File: config.mk
export PLATFORM = asap7
export DESIGN_NAME = qspi_rx_fifo
export DESIGN_NICKNAME = d
export VERILOG_FILES = /design/src/rtl/qspi_pkg.sv /design/src/rtl/qspi_rx_fifo_ptr.sv /design/src/rtl/qspi_rx_fifo.sv
export SDC_FILE = /design/constraint.sdc
export NUM_CORES = 1
export LEC_CHECK = 0
export ABC_AREA = 1
export BUFFER_PORTS_ARGS = -buffer_cell BUFx4_ASAP7_75t_R
export CAP_MARGIN = 30
export CORE_MARGIN = 1
export CORE_UTILIZATION = 40
export CORNER = TC
export DETAILED_ROUTE_END_ITERATION = 16
export PLACE_DENSITY = 0.57
export SYNTH_ARGS = -nofsm -noshare
export SYNTH_HDL_FRONTEND = slang
export SYNTH_SLANG_ARGS = --single-unit
File: constraint.sdc
# times in ps, capacitances in fF
create_clock -name system_clk -period 620 [get_ports system_clk]
set_clock_uncertainty 5 [all_clocks]
set_input_delay 93 -clock system_clk [delete_from_list [all_inputs] [get_ports system_clk]]
set_output_delay 93 -clock system_clk [all_outputs]
set_load 2 [all_outputs]
File: src/rtl/qspi_pkg.sv
// Shared QSPI definitions: byte width, default RX FIFO depth and the
// sequencer's lane-mode encodings.
package qspi_pkg;

  localparam int BYTE_W        = 8;
  localparam int QSPI_RX_DEPTH = 16;

  typedef enum logic [1:0] {
    QSPI_MODE_SINGLE = 2'b00,
    QSPI_MODE_DUAL   = 2'b01,
    QSPI_MODE_QUAD   = 2'b10
  } qspi_mode_e;

endpackage : qspi_pkg

File: src/rtl/qspi_rx_fifo_ptr.sv
// FIFO pointer with a wrap bit above the address bits; the top bit toggles
// each time the low bits roll over, which separates full from empty.
module qspi_rx_fifo_ptr #(
  parameter int ADDR_W = 4
) (
  input  logic            i_clk,
  input  logic            i_rst_n,
  input  logic            i_inc,
  input  logic            i_flush,
  output logic [ADDR_W:0] o_ptr
);

  logic [ADDR_W:0] r_ptr;

  // NOTE: sequential state is assigned with <= so every flop samples the
  // pre-edge values, regardless of the order of the always blocks.
  always_ff @(posedge i_clk or negedge i_rst_n) begin
    if (!i_rst_n) begin
      r_ptr <= '0;
    end else if (i_flush) begin
      r_ptr <= '0;
    end else if (i_inc) begin
      r_ptr <= r_ptr + 1'b1;
    end
  end

  assign o_ptr = r_ptr;

endmodule : qspi_rx_fifo_ptr

File: src/rtl/qspi_rx_fifo.sv
// First-word-fall-through byte FIFO behind the QSPI controller, with level,
// almost-full and sticky overflow. Define QSPI_RX_FIFO_STATS_EN for drop_count/max_level.
module qspi_rx_fifo
  import qspi_pkg::*;
#(
  parameter int DEPTH    = QSPI_RX_DEPTH,
  parameter int ADDR_W   = 4,
  parameter int AFULL_TH = 12
) (
  input  logic              system_clk,
  input  logic              system_reset_n,
  input  logic              write_req,
  input  logic [BYTE_W-1:0] data_qspi2fifo,
  input  logic              flush,
  output logic [BYTE_W-1:0] rd_data,
  output logic              rd_valid,
  input  logic              rd_ready,
  output logic [ADDR_W:0]   level,
  output logic              almost_full,
  output logic              full,
  output logic              overflow
`ifdef QSPI_RX_FIFO_STATS_EN
  ,
  output logic [15:0]       drop_count,
  output logic [ADDR_W:0]   max_level
`endif
);

  localparam logic [ADDR_W:0] DEPTH_LV = DEPTH[ADDR_W:0];
  localparam logic [ADDR_W:0] AFULL_LV = AFULL_TH[ADDR_W:0];

  logic [BYTE_W-1:0] r_mem [DEPTH];
  logic [ADDR_W:0]   r_level;
  logic              r_almost_full;
  logic              r_full;
  logic              r_overflow;

  logic [ADDR_W:0]   w_wr_ptr;
  logic [ADDR_W:0]   w_rd_ptr;
  logic              w_empty;
  logic              w_full_ptr;
  logic              w_push;
  logic              w_pop;
  logic              w_drop;
  logic [ADDR_W:0]   w_level_nxt;

  assign w_empty    = (w_wr_ptr == w_rd_ptr);
  assign w_full_ptr = (w_wr_ptr[ADDR_W-1:0] == w_rd_ptr[ADDR_W-1:0]) &&
                      (w_wr_ptr[ADDR_W] != w_rd_ptr[ADDR_W]);

  // A pop never frees space for a same-cycle write; flush swallows both.
  assign w_push = write_req & ~w_full_ptr & ~flush;
  assign w_pop  = rd_ready & ~w_empty & ~flush;
  assign w_drop = write_req & w_full_ptr & ~flush;

  assign w_level_nxt = r_level + (ADDR_W+1)'(w_push) - (ADDR_W+1)'(w_pop);

  qspi_rx_fifo_ptr #(.ADDR_W(ADDR_W)) u_wr_ptr (
    .i_clk   (system_clk),
    .i_rst_n (system_reset_n),
    .i_inc   (w_push),
    .i_flush (flush),
    .o_ptr   (w_wr_ptr)
  );

  qspi_rx_fifo_ptr #(.ADDR_W(ADDR_W)) u_rd_ptr (
    .i_clk   (system_clk),
    .i_rst_n (system_reset_n),
    .i_inc   (w_pop),
    .i_flush (flush),
    .o_ptr   (w_rd_ptr)
  );

  // NOTE: the storage array has no reset; only the pointers define what is
  // valid, so clearing it would cost a reset net on every bit for nothing.
  always_ff @(posedge system_clk) begin
    if (w_push) begin
      r_mem[w_wr_ptr[ADDR_W-1:0]] <= data_qspi2fifo;
    end
  end

  always_ff @(posedge system_clk or negedge system_reset_n) begin
    if (!system_reset_n) begin
      r_level       <= '0;
      r_almost_full <= 1'b0;
      r_full        <= 1'b0;
      r_overflow    <= 1'b0;
    end else if (flush) begin
      r_level       <= '0;
      r_almost_full <= 1'b0;
      r_full        <= 1'b0;
      r_overflow    <= 1'b0;
    end else begin
      r_level       <= w_level_nxt;
      r_almost_full <= (w_level_nxt >= AFULL_LV);
      r_full        <= (w_level_nxt == DEPTH_LV);
      if (w_drop) begin
        r_overflow <= 1'b1;
      end
    end
  end

`ifdef QSPI_RX_FIFO_STATS_EN
  logic [15:0]     r_drop_count;
  logic [ADDR_W:0] r_max_level;

  always_ff @(posedge system_clk or negedge system_reset_n) begin
    if (!system_reset_n) begin
      r_drop_count <= '0;
      r_max_level  <= '0;
    end else if (flush) begin
      r_drop_count <= '0;
      r_max_level  <= '0;
    end else begin
      if (w_drop && (r_drop_count != 16'hFFFF)) begin
        r_drop_count <= r_drop_count + 16'd1;
      end
      if (w_level_nxt > r_max_level) begin
        r_max_level <= w_level_nxt;
      end
    end
  end

  assign drop_count = r_drop_count;
  assign max_level  = r_max_level;
`endif

  // Head is forced to zero while empty so the output is defined out of reset.
  assign rd_data     = w_empty ? '0 : r_mem[w_rd_ptr[ADDR_W-1:0]];
  assign rd_valid    = ~w_empty;
  assign level       = r_level;
  assign almost_full = r_almost_full;
  assign full        = r_full;
  assign overflow    = r_overflow;

endmodule : qspi_rx_fifo
==> summary.txt, run 1 <==
Clock tree
  – CTS tree: built
  – Hold Buf Count CTS: 0
  – H-tree levels: 4
  – Total CTS buffers: 17
  – Clk root buf: BUFx4
  – Clk pin slew, worst setup/hold paths: 16 ps
  – Latest clock arrival within the worst-skew pair: slightly above 80 ps
  – Max Root-Sink Buffers: 2
  – Setup repair bufs after CTS: 0
  – Sink Count: around 150
  – Resize count post-CTS: 0

GRT
  – Vias in the first global route: 5830
  – Overflow after GRT: 0
  – Total GRT Usage: 8.05%
  – First-pass GRT wire length: approximately 3300 µm
  – Largest net degree at the start of global routing: 43

Finish
  – Non-filler cells, final: 893
  – Final Cell Area: about 110 µm²
  – Most common cell after layout, fill and taps aside: AO21x1
  – N_diodes: 0
  – Area grow syn2layout: 4.80%
  – Commonest cells after routing, fill and taps aside: 180 x AO21x1, 144 x NOR2x1, 128 x DFFHQNx1, 32 x INVx1, 30 x BUFx4
  – Final net count: 776
  – Layout cell share with drive strength beyond 1: between 20% and 30%
  – Fill count: 1254

Setup path
  – Reg2reg path depth: 16
  – R2r startpoint: u_wr_ptr.o_ptr[2]$_DFFE_PN0P_
  – Kind of critical path: flip-flop to output port
  – Worst Path Required: 522 ps
  – Startpoint types: flip-flop
  – R2R Path End: full$_DFF_PN0_
  – CP Data Arrival Time: 486 ps
  – CP Max Fanout: 24
  – Critical path capture point type: output port
  – Reg2reg setup slack: roughly 99 ps

STA
  – Final hold vios: 0
  – Tmin final: 584 ps
  – Setup TNS: 0 ps
  – Fmax: 1.71 GHz
  – RSZ-0062 raised after global routing: false
  – Final setup fails: 0
  – Max_slew headroom: 41.2%
  – Crit share post-route: 94.2%
  – Final worst slack: 35.7 ps
  – Worst Max-Slew Pin Slew: 188 ps
  – Slew Viols, Final: 0

Placed design
  – RePlAce Congestion: 0.597
  – Number of buffers added on ports: 29
  – Setup WS pre-CTS: 99.8 ps
  – Post-detail-place hpwl: about 1500 µm
  – Placed Area: a little over 100 µm²
  – Placed insts: 861

Detailed routing
  – M2 WL: 953 µm
  – Iter 0 DRT Violations: between 150 and 200
  – Pre-Repair DR Iteration Count: 4
  – M4 WL: 162 µm
  – WL final: 2170 µm
  – Post-DRT Antenna Nets: 0
  – Vias post-DR: 6658
  – Residual DRC: 0
  – M3 routed WL: 1020 µm
  – Wire length per cell: 2.43 µm
  – Vias per cell: approximately 7.5

Flow run
  – Max Cap Viol: 0

Floorplan
  – IO Pins: 30
  – Initial Utilization: roughly two fifths
  – Core footprint: ~260 µm²
  – Chip height: around 18 µm
  – Row cnt: about 60
  – Die Width: 18.1 µm
  – Die ar.: 328 µm²

Synth
  – Asr flop ratio synth: 12.3%
  – Ys Warns: 1
  – Register bit total from synthesis: between 100 and 150
  – Synth cell types: 33
  – Cells after synthesis: 757
  – Seq/Total Area, Yosys: 42.5%
  – Ys flop type: DFFHQNx1
  – Avg Cell Area, Syn: 0.137 µm²
  – Cell Area, Synth: 104 µm²

Pwr
  – Sw Pwr: about 0.22 mW
  – Tot Pwr: 0.792 mW
  – Power Dens Cells: 7280 nW/µm²
  – Sw Ratio: approximately 28%
  – Clock Power Share: 36.6%
  – Maximum VDD drop: 2.23 mV
  – Leak: 99.9 nW
  – Seq pwr share: 41.2%
  – Internal Power: 0.569 mW
  – Logic pwr share: 22.2%

Min path
  – Type of the worst min-delay path: primary input to asynchronous set/reset pin

Status
  – Status: complete, no violations
[cell type report]
cell class / instances / area, µm² / area share [%]
clock buffer: 26 / 5.13 / 4.71
clock inverter: 6 / 0.816 / 0.750
inverter: 33 / 1.47 / 1.35
multi-input combinational: 511 / 49.5 / 45.5
sequential: 146 / 44.1 / 40.6
tap: 118 / 3.44 / 3.16
tie: 18 / 0.787 / 0.723
timing repair buffer: 35 / 3.54 / 3.25
[through the flow]
step                hold WS, ps  util, %
floorplan                  63.0        -
global placement           65.8     40.3
detailed placement         65.8     40.3
CTS                        7.47     42.6
global route               3.81     42.6
finish                     8.57     42.6
[critical path, cell delays in order, from the launching register on]
cell and delay (ps):
DFFASRHQNx1 107, INVx1 34, NOR2x1 15, INVx1 85, OA21x2 50, OA21x2 24, AO221x1 34, AOI21x1 13
BUFx4 34
[state kept, by name, indices dropped and copies added (netlist names)]
register        count
full                1
overflow            1
almost_full         1
level               5
r_mem             128
u_wr_ptr.o_ptr      5
u_rd_ptr.o_ptr      5
[synth_stat cells, types with 2 or more instances]
cell type | number | area share, %
AO21x1 | 180 | 15
NOR2x1 | 144 | 12
DFFHQNx1 | 128 | 36
BUFx2 | 32 | 2.2
INVx1 | 32 | 1.3
OA21x2 | 28 | 2.8
AND3x1 | 27 | 2.3
AO21x2 | 27 | 2.7
BUFx6f | 22 | 3.1
DFFASRHQNx1 | 18 | 6.6
OR3x1 | 18 | 1.5
OA211x2 | 17 | 1.9
AOI21x1 | 14 | 1.6
AO221x1 | 12 | 1.7
BUFx12f | 12 | 3.0
XOR2x2 | 11 | 1.7
NAND2x1 | 6 | 0.51
OAI21x1 | 5 | 0.56
OA221x2 | 3 | 0.67
XNOR2x2 | 3 | 0.46
AND2x2 | 2 | 0.17
AO32x1 | 2 | 0.22
NAND3x1 | 2 | 0.31
NOR3x1 | 2 | 0.31
OR2x2 | 2 | 0.17
[worst max-delay path by stage]
stage                                              from             end  slack, ps  depth (start not counted)
final                     u_rd_ptr.o_ptr[0]$_DFFE_PN0P_      rd_data[0]         36                          8
after global routing      u_rd_ptr.o_ptr[0]$_DFFE_PN0P_      rd_data[7]         17                          8
after CTS                 u_rd_ptr.o_ptr[0]$_DFFE_PN0P_      rd_data[7]         36                          8
after detailed placement                          flush  full$_DFF_PN0_        100                         17
after global placement                            flush  full$_DFF_PN0_        109                         17
after floorplan                                   flush  full$_DFF_PN0_        146                         17
[power groups by stage]
stage          clock [mW]  combinational (mW)  sequential (mW)
6_report            0.290               0.176            0.326
5_1_grt             0.302               0.185            0.327
4_1_cts             0.293               0.177            0.326
3_5_place_dp            0               0.177            0.334
3_3_place_gp            0               0.176            0.335
2_1_floorplan           0               0.146            0.330
[cells by family (layout without fill, tap and decap cells)]
logic type,after synthesis,in the layout,share of synthesized area [%]
AOI/OAI and AO/OA,288,288,27.2
xor gates and xnor gates,15,15,2.33
adders and majority gates,1,1,0.197
buffers and inverters,99,100,9.78
DFF,146,146,42.5
other,1,18,0.0421
and+or+nand+nor,207,207,18.0
[layer usage]
layer | up-vias | part of all wire, % | track usage [%]
M4 | 33 | 7.5 | 1.76
M7 | - | 0 | 0
M3 | 340 | 47 | 15.4
M1 | 2561 | - | -
M6 | 0 | 0 | 0
M5 | 0 | 1.3 | 1.56
M2 | 3724 | 44 | 20.6
No activity file was read; power rests on OpenSTA's default activity.
==> run 2: changes to the inputs <==
PLACE_DENSITY = default   (was 0.57)
PLACE_DENSITY_LB_ADDON = 0.05   (was default)
==> run 2 against run 1 <==
  * Clock power shrank 3%
  * Routed wire length increased by 6.0%
  * Hold slack worse by 1.8 ps
  * Final cell count is 0.22% higher
  * Count of clock-buffer cells in the layout fell by 6
  * Largest power group unchanged
==> summary.txt, run 2 (synthesis gave the netlist of run 1 again) <==
STA
  – Max_slew headroom: 42.5% (was 41.2%)
  – Tmin final: 603 ps (was 584 ps)
  – Final hold vios: 0 (unchanged)
  – Slew Viols, Final: 0 (unchanged)
  – Final setup fails: 0 (unchanged)
  – RSZ-0062 raised after global routing: false (unchanged)
  – Final worst slack: 17.5 ps (was 35.7 ps)
  – Fmax: 1.66 GHz (was 1.71 GHz)
  – Crit share post-route: 97.2% (was 94.2%)
  – Hold_ws: 6.81 ps (was 8.57 ps)
  – Setup TNS: 0 ps (unchanged)
  – Worst Max-Slew Pin Slew: 184 ps (was 188 ps)

Setup path
  – Kind of critical path: flip-flop to output port (unchanged)
  – R2r startpoint: u_rd_ptr.o_ptr[1]$_DFFE_PN0P_ (was u_wr_ptr.o_ptr[2]$_DFFE_PN0P_)
  – Worst Path Required: 522 ps (about the same)
  – CP cell instances: BUFx3 -> NOR2x1 -> INVx1 -> OA21x2 -> OA21x2 -> AO221x1 -> AOI21x1 -> BUFx4 (was INVx1 -> NOR2x1 -> INVx1 -> OA21x2 -> OA21x2 -> AO221x1 -> AOI21x1 -> BUFx4)
  – Most frequent CP cell: OA21x2
  – R2R Path End: full$_DFF_PN0_ (unchanged)
  – Crit path largest cell delay: 108 ps (was 107 ps)
  – Crit. Startpoint: u_rd_ptr.o_ptr[1]$_DFFE_PN0P_ (was u_rd_ptr.o_ptr[0]$_DFFE_PN0P_)
  – Startpoint types: flip-flop (unchanged)
  – CP Max Fanout: 24 (unchanged)
  – Reg2reg setup slack: 93 ps (was 99 ps)
  – Slowest CP cell: DFFASRHQNx1 (unchanged)
  – Reg2reg path depth: 16 (unchanged)
  – CP Data Arrival Time: 505 ps (was 486 ps)
  – Critical path capture point type: output port (unchanged)

Detailed routing
  – Wire length per cell: 2.57 µm (was 2.43 µm)
  – WL final: 2300 µm (was 2170 µm)
  – Iter 0 DRT Violations: 204 (was 162)
  – Residual DRC: 0 (unchanged)
  – Post-DRT Antenna Nets: 0 (unchanged)
  – Pre-Repair DR Iteration Count: 4 (unchanged)
  – Vias post-DR: 6734 (was 6658)
  – Vias per cell: 7.52 (was 7.46)

Floorplan
  – Die Width: 18.1 µm (unchanged)
  – Initial Utilization: 40.7% (unchanged)
  – IO Pins: 30 (unchanged)
  – Die ar.: 328 µm² (unchanged)
  – Chip height: 18.1 µm (unchanged)
  – Core footprint: 255 µm² (unchanged)
  – Row cnt: 59 (unchanged)

Clock tree
  – Clk root buf: BUFx4 (unchanged)
  – H-tree levels: 4 (unchanged)
  – Latest clock arrival within the worst-skew pair: 84 ps (was 83 ps)
  – Total CTS buffers: 17 (unchanged)
  – CTS tree: built (unchanged)
  – Hold Buf Count CTS: 0 (unchanged)
  – Clk pin slew, worst setup/hold paths: 18 ps (was 16 ps)
  – Sink Count: 146 (unchanged)
  – Max Root-Sink Buffers: 2 (unchanged)
  – Setup repair bufs after CTS: 0 (unchanged)
  – Resize count post-CTS: 0 (unchanged)

Pwr
  – Tot Pwr: 0.784 mW (was 0.792 mW)
  – Power Dens Cells: 7160 nW/µm² (was 7280 nW/µm²)
  – Maximum VDD drop: 2.93 mV (was 2.23 mV)
  – Seq pwr share: 41.3% (was 41.2%)
  – Clock Power Share: 35.8% (was 36.6%)
  – Internal Power: 0.545 mW (was 0.569 mW)
  – Sw Ratio: 30.4% (was 28.1%)
  – Logic pwr share: 22.8% (was 22.2%)
  – Sw Pwr: 0.239 mW (was 0.223 mW)
  – Leak: 99.5 nW (was 99.9 nW)

Finish
  – Layout cell share with drive strength beyond 1: 21.4% (was 21.2%)
  – Fill count: 1211 (was 1254)
  – Max reg flops: 128 (unchanged)
  – Final net count: 778 (was 776)
  – Most common cell after layout, fill and taps aside: AO21x1 (unchanged)
  – Commonest cells after routing, fill and taps aside: 180 x AO21x1, 144 x NOR2x1, 128 x DFFHQNx1, 32 x INVx1, 30 x BUFx4 (unchanged)
  – N_diodes: 0 (unchanged)
  – Area grow syn2layout: 5.42% (was 4.80%)

Flow run
  – Max Cap Viol: 0 (unchanged)

Min path
  – Type of the worst min-delay path: primary input to asynchronous set/reset pin (unchanged)

GRT
  – Total GRT Usage: 8.59% (was 8.05%)
  – Largest net degree at the start of global routing: 43 (unchanged)
  – Overflow after GRT: 0 (unchanged)
  – Vias in the first global route: 5911 (was 5830)
  – First-pass GRT wire length: 3440 µm (was 3260 µm)

Placed design
  – Post-detail-place hpwl: 1500 µm (was 1460 µm)
  – RePlAce Congestion: 0.560 (was 0.597)
  – Setup WS pre-CTS: 102 ps (was 99.8 ps)
  – Number of buffers added on ports: 29 (unchanged)

Status
  – Status: complete, no violations (unchanged)
run 2: cell count changes in the layout (fill, tap and decap cells not counted), sizes merged:
cell and change:
BUF -4, INV +2, CKINVDC +4
run 2: power groups by stage:
stage / Combinational, mW / Sequential [mW] / Clock (mW)
2_1_floorplan: 0.146 / 0.330 / 0
3_3_place_gp: 0.179 / 0.333 / 0
3_5_place_dp: 0.180 / 0.333 / 0
4_1_cts: 0.181 / 0.324 / 0.284
5_1_grt: 0.188 / 0.325 / 0.292
6_report: 0.179 / 0.324 / 0.281
run 2: final cells by class:
class | count | area [µm²] | area share, %
clock inverters | 12 | 2.35 | 2.14
inverters | 33 | 1.47 | 1.34
flip-flops and latches | 146 | 44.1 | 40.3
repair buffers | 37 | 3.66 | 3.34
tie cells | 18 | 0.787 | 0.719
multi-input cells | 511 | 49.5 | 45.2
clock buffers | 20 | 4.13 | 3.77
well taps | 118 | 3.44 | 3.14
run 2: worst max-delay path by stage:
stage / end / depth (start not counted)
finish: rd_data[7] / 8
global route: rd_data[7] / 8
CTS: rd_data[7] / 8
detailed placement: full$_DFF_PN0_ / 16
global placement: full$_DFF_PN0_ / 16
floorplan: full$_DFF_PN0_ / 17
run 2: per-layer routing:
layer / track usage (%) / up-vias / wire [µm]
M7: 0 / - / 0
M6: 0 / 0 / 0
M5: 1.47 / 0 / 29
M4: 1.78 / 32 / 174
M3: 16.6 / 360 / 1080
M2: 22.0 / 3777 / 1010
M1: - / 2565 / -
run 2: worst max-delay path, delay by kind of cell, from the launching register on:
| kind | cells | cell delay, ps |
|---|---|---|
| buffers and inverters | 3 | 163 |
| AOI/OAI and AO/OA | 4 | 122 |
| DFF | 1 | 108 |
| and+or+nand+nor | 1 | 17 |
run 2: through the flow:
stage               instances  instance area [µm²]  util (%)
floorplan                 774                  105         -
global placement          863                  103      40.3
detailed placement        863                  103      40.3
CTS                       895                  109      42.9
global route              895                  109      42.9
finish                    895                  109      42.9
==> run 3: changes to the inputs <==
HOLD_SLACK_MARGIN = 10.0   (was default)
==> run 3 against run 2 <==
  * Non-clock buffer count rose by 1
  * Critical endpoint unchanged
  * Combinational power barely moved
  * Via count rose by 0.43%
  * Count of clock-buffer cells in the layout did not move
  * Clock power barely moved
  * Critical path depth did not move
  * Die area did not move
  * Maximum frequency rose by 0.56%
  * Largest cell class unchanged
  * First-iteration DRC count fell by 0.98%
  * Sequential cell count did not move
  * Routed wire length barely moved
  * Largest power group unchanged
==> summary.txt, run 3 (synthesis gave the netlist of run 1 again) <==
Floorplan
  – Row cnt: 59 (unchanged)
  – Initial Utilization: 40.7% (unchanged)
  – IO Pins: 30 (unchanged)
  – Die ar.: 328 µm² (unchanged)
  – Core footprint: 255 µm² (unchanged)
  – Die Width: 18.1 µm (unchanged)
  – Chip height: 18.1 µm (unchanged)

Setup path
  – R2R Path End: full$_DFF_PN0_ (unchanged)
  – CP Max Fanout: 24 (unchanged)
  – Worst Path Required: 522 ps (about the same)
  – CP cell instances: BUFx3 -> NOR2x1 -> INVx1 -> OA21x2 -> OA21x2 -> AO221x1 -> AOI21x1 -> BUFx4 (unchanged)
  – Kind of critical path: flip-flop to output port (unchanged)
  – Crit path largest cell delay: 108 ps (about the same)
  – Most frequent CP cell: OA21x2 (unchanged)
  – Reg2reg path depth: 16 (unchanged)
  – Startpoint types: flip-flop (unchanged)
  – CP Data Arrival Time: 501 ps (was 505 ps)
  – Reg2reg setup slack: 94 ps (was 93 ps)
  – R2r startpoint: u_rd_ptr.o_ptr[3]$_DFFE_PN0P_ (was u_rd_ptr.o_ptr[1]$_DFFE_PN0P_)
  – Slowest CP cell: DFFASRHQNx1 (unchanged)
  – Critical path capture point type: output port (unchanged)

Detailed routing
  – Iter 0 DRT Violations: 202 (was 204)
  – Vias post-DR: 6763 (was 6734)
  – Residual DRC: 0 (unchanged)
  – Post-DRT Antenna Nets: 0 (unchanged)
  – WL final: 2300 µm (about the same)
  – Pre-Repair DR Iteration Count: 4 (unchanged)
  – Wire length per cell: 2.56 µm (was 2.57 µm)
  – Vias per cell: 7.55 (was 7.52)

Clock tree
  – Latest clock arrival within the worst-skew pair: 84 ps (about the same)
  – Sink Count: 146 (unchanged)
  – H-tree levels: 4 (unchanged)
  – Resize count post-CTS: 0 (unchanged)
  – Clk root buf: BUFx4 (unchanged)
  – Total CTS buffers: 17 (unchanged)
  – Clk pin slew, worst setup/hold paths: 17 ps (was 18 ps)
  – CTS tree: built (unchanged)
  – Max Root-Sink Buffers: 2 (unchanged)
  – Setup repair bufs after CTS: 0 (unchanged)

STA
  – Tmin final: 599 ps (was 603 ps)
  – Crit share post-route: 96.6% (was 97.2%)
  – Setup TNS: 0 ps (unchanged)
  – Max_slew headroom: 42.4% (was 42.5%)
  – Worst Max-Slew Pin Slew: 184 ps (about the same)
  – Slew Viols, Final: 0 (unchanged)
  – Fmax: 1.67 GHz (was 1.66 GHz)
  – Final setup fails: 0 (unchanged)
  – RSZ-0062 raised after global routing: false (unchanged)
  – Final hold vios: 0 (unchanged)

Pwr
  – Maximum VDD drop: 2.94 mV (was 2.93 mV)
  – Power Dens Cells: 7160 nW/µm² (about the same)
  – Sw Pwr: 0.238 mW (was 0.239 mW)
  – Seq pwr share: 41.4% (was 41.3%)
  – Clock Power Share: 35.8% (about the same)
  – Logic pwr share: 22.8% (about the same)
  – Internal Power: 0.546 mW (was 0.545 mW)
  – Sw Ratio: 30.4% (about the same)
  – Leak: 99.6 nW (was 99.5 nW)

Finish
  – Max reg flops: 128 (unchanged)
  – Commonest cells after routing, fill and taps aside: 180 x AO21x1, 144 x NOR2x1, 128 x DFFHQNx1, 32 x INVx1, 30 x BUFx4 (unchanged)
  – N_diodes: 0 (unchanged)
  – Layout cell share with drive strength beyond 1: 21.5% (was 21.4%)
  – Most common cell after layout, fill and taps aside: AO21x1 (unchanged)
  – Area grow syn2layout: 5.49% (was 5.42%)
  – Non-filler cells, final: 896 (was 895)
  – Final net count: 779 (was 778)

GRT
  – Largest net degree at the start of global routing: 43 (unchanged)
  – Total GRT Usage: 8.59% (unchanged)
  – First-pass GRT wire length: 3440 µm (unchanged)
  – Overflow after GRT: 0 (unchanged)
  – Vias in the first global route: 5911 (unchanged)

Min path
  – Type of the worst min-delay path: primary input to asynchronous set/reset pin (unchanged)

Placed design
  – RePlAce Congestion: 0.560 (unchanged)
  – Placed insts: 863 (unchanged)
  – Post-detail-place hpwl: 1500 µm (unchanged)
  – Number of buffers added on ports: 29 (unchanged)

Status
  – Status: complete, no violations (unchanged)

Flow run
  – Max Cap Viol: 0 (unchanged)
## run 3: changes by cell type in the layout (fill, tap and decap cells not counted), sizes merged
| cell | before | now |
|---|---|---|
| BUF | 57 | 58 |
## run 3: through the flow
| step | instance area [µm²] | hold slack, ps | util [%] | setup WS (ps) | power (mW) |
|---|---|---|---|---|---|
| finish | 110 | 22.2 | 42.9 | 20.8 | 0.784 |
| global placement | 103 | 65.8 | 40.3 | 108 | 0.512 |
| detailed placement | 103 | 65.6 | 40.3 | 102 | 0.513 |
| global route | 110 | 18.3 | 42.9 | 1.86 | 0.806 |
| floorplan | 105 | 63.0 | - | 146 | 0.476 |
| CTS | 110 | 21.0 | 42.9 | 21.5 | 0.789 |
## run 3: area by class of cell
class | count | area [µm²]
Clock buffer | 20 | 4.13
Multi-Input combinational cell | 511 | 49.5
Fill cell | 1213 | 146
Sequential cell | 146 | 44.1
Timing Repair Buffer | 38 | 3.73
Inverter | 33 | 1.47
Tap cell | 118 | 3.44
Tie cell | 18 | 0.787
Clock inverter | 12 | 2.35
## run 3: power groups by stage
stage	Clock, mW	Combinational, mW	Sequential (mW)
2_1_floorplan	0	0.146	0.330
3_3_place_gp	0	0.179	0.333
3_5_place_dp	0	0.180	0.333
4_1_cts	0.284	0.181	0.324
5_1_grt	0.292	0.189	0.325
6_report	0.281	0.179	0.324
## run 3: how the worst max path moves through the flow
stage	start	endpoint	slack, ps	depth (start not counted)
floorplan	flush	full$_DFF_PN0_	146	17
global placement	u_rd_ptr.o_ptr[1]$_DFFE_PN0P_	full$_DFF_PN0_	108	16
detailed placement	u_rd_ptr.o_ptr[3]$_DFFE_PN0P_	full$_DFF_PN0_	102	16
CTS	u_rd_ptr.o_ptr[1]$_DFFE_PN0P_	rd_data[7]	22	8
global route	u_rd_ptr.o_ptr[1]$_DFFE_PN0P_	rd_data[7]	2	8
finish	u_rd_ptr.o_ptr[1]$_DFFE_PN0P_	rd_data[7]	21	8
## run 3: timing repair
| action | in CTS | in global routing |
|---|---|---|
| endpoints found under the setup margin | 0 | 0 |
| hold buffers | 1 | 0 |
| endpoints found under the hold margin | 18 | 0 |
## run 3: metal layers
metal | vias to the layer above | track usage (%) | wire (µm)
M7 | - | 0 | 0
M6 | 0 | 0 | 0
M5 | 0 | 1.47 | 29
M4 | 34 | 1.78 | 173
M3 | 366 | 16.6 | 1080
M2 | 3796 | 22.0 | 1010
M1 | 2567 | - | -
## run 3: critical path: cells and delay by family, from the launching register on
kind | cells | cell delay (ps)
buf+inv | 3 | 163
simple gates | 1 | 16
flops | 1 | 108
compound gates | 4 | 120
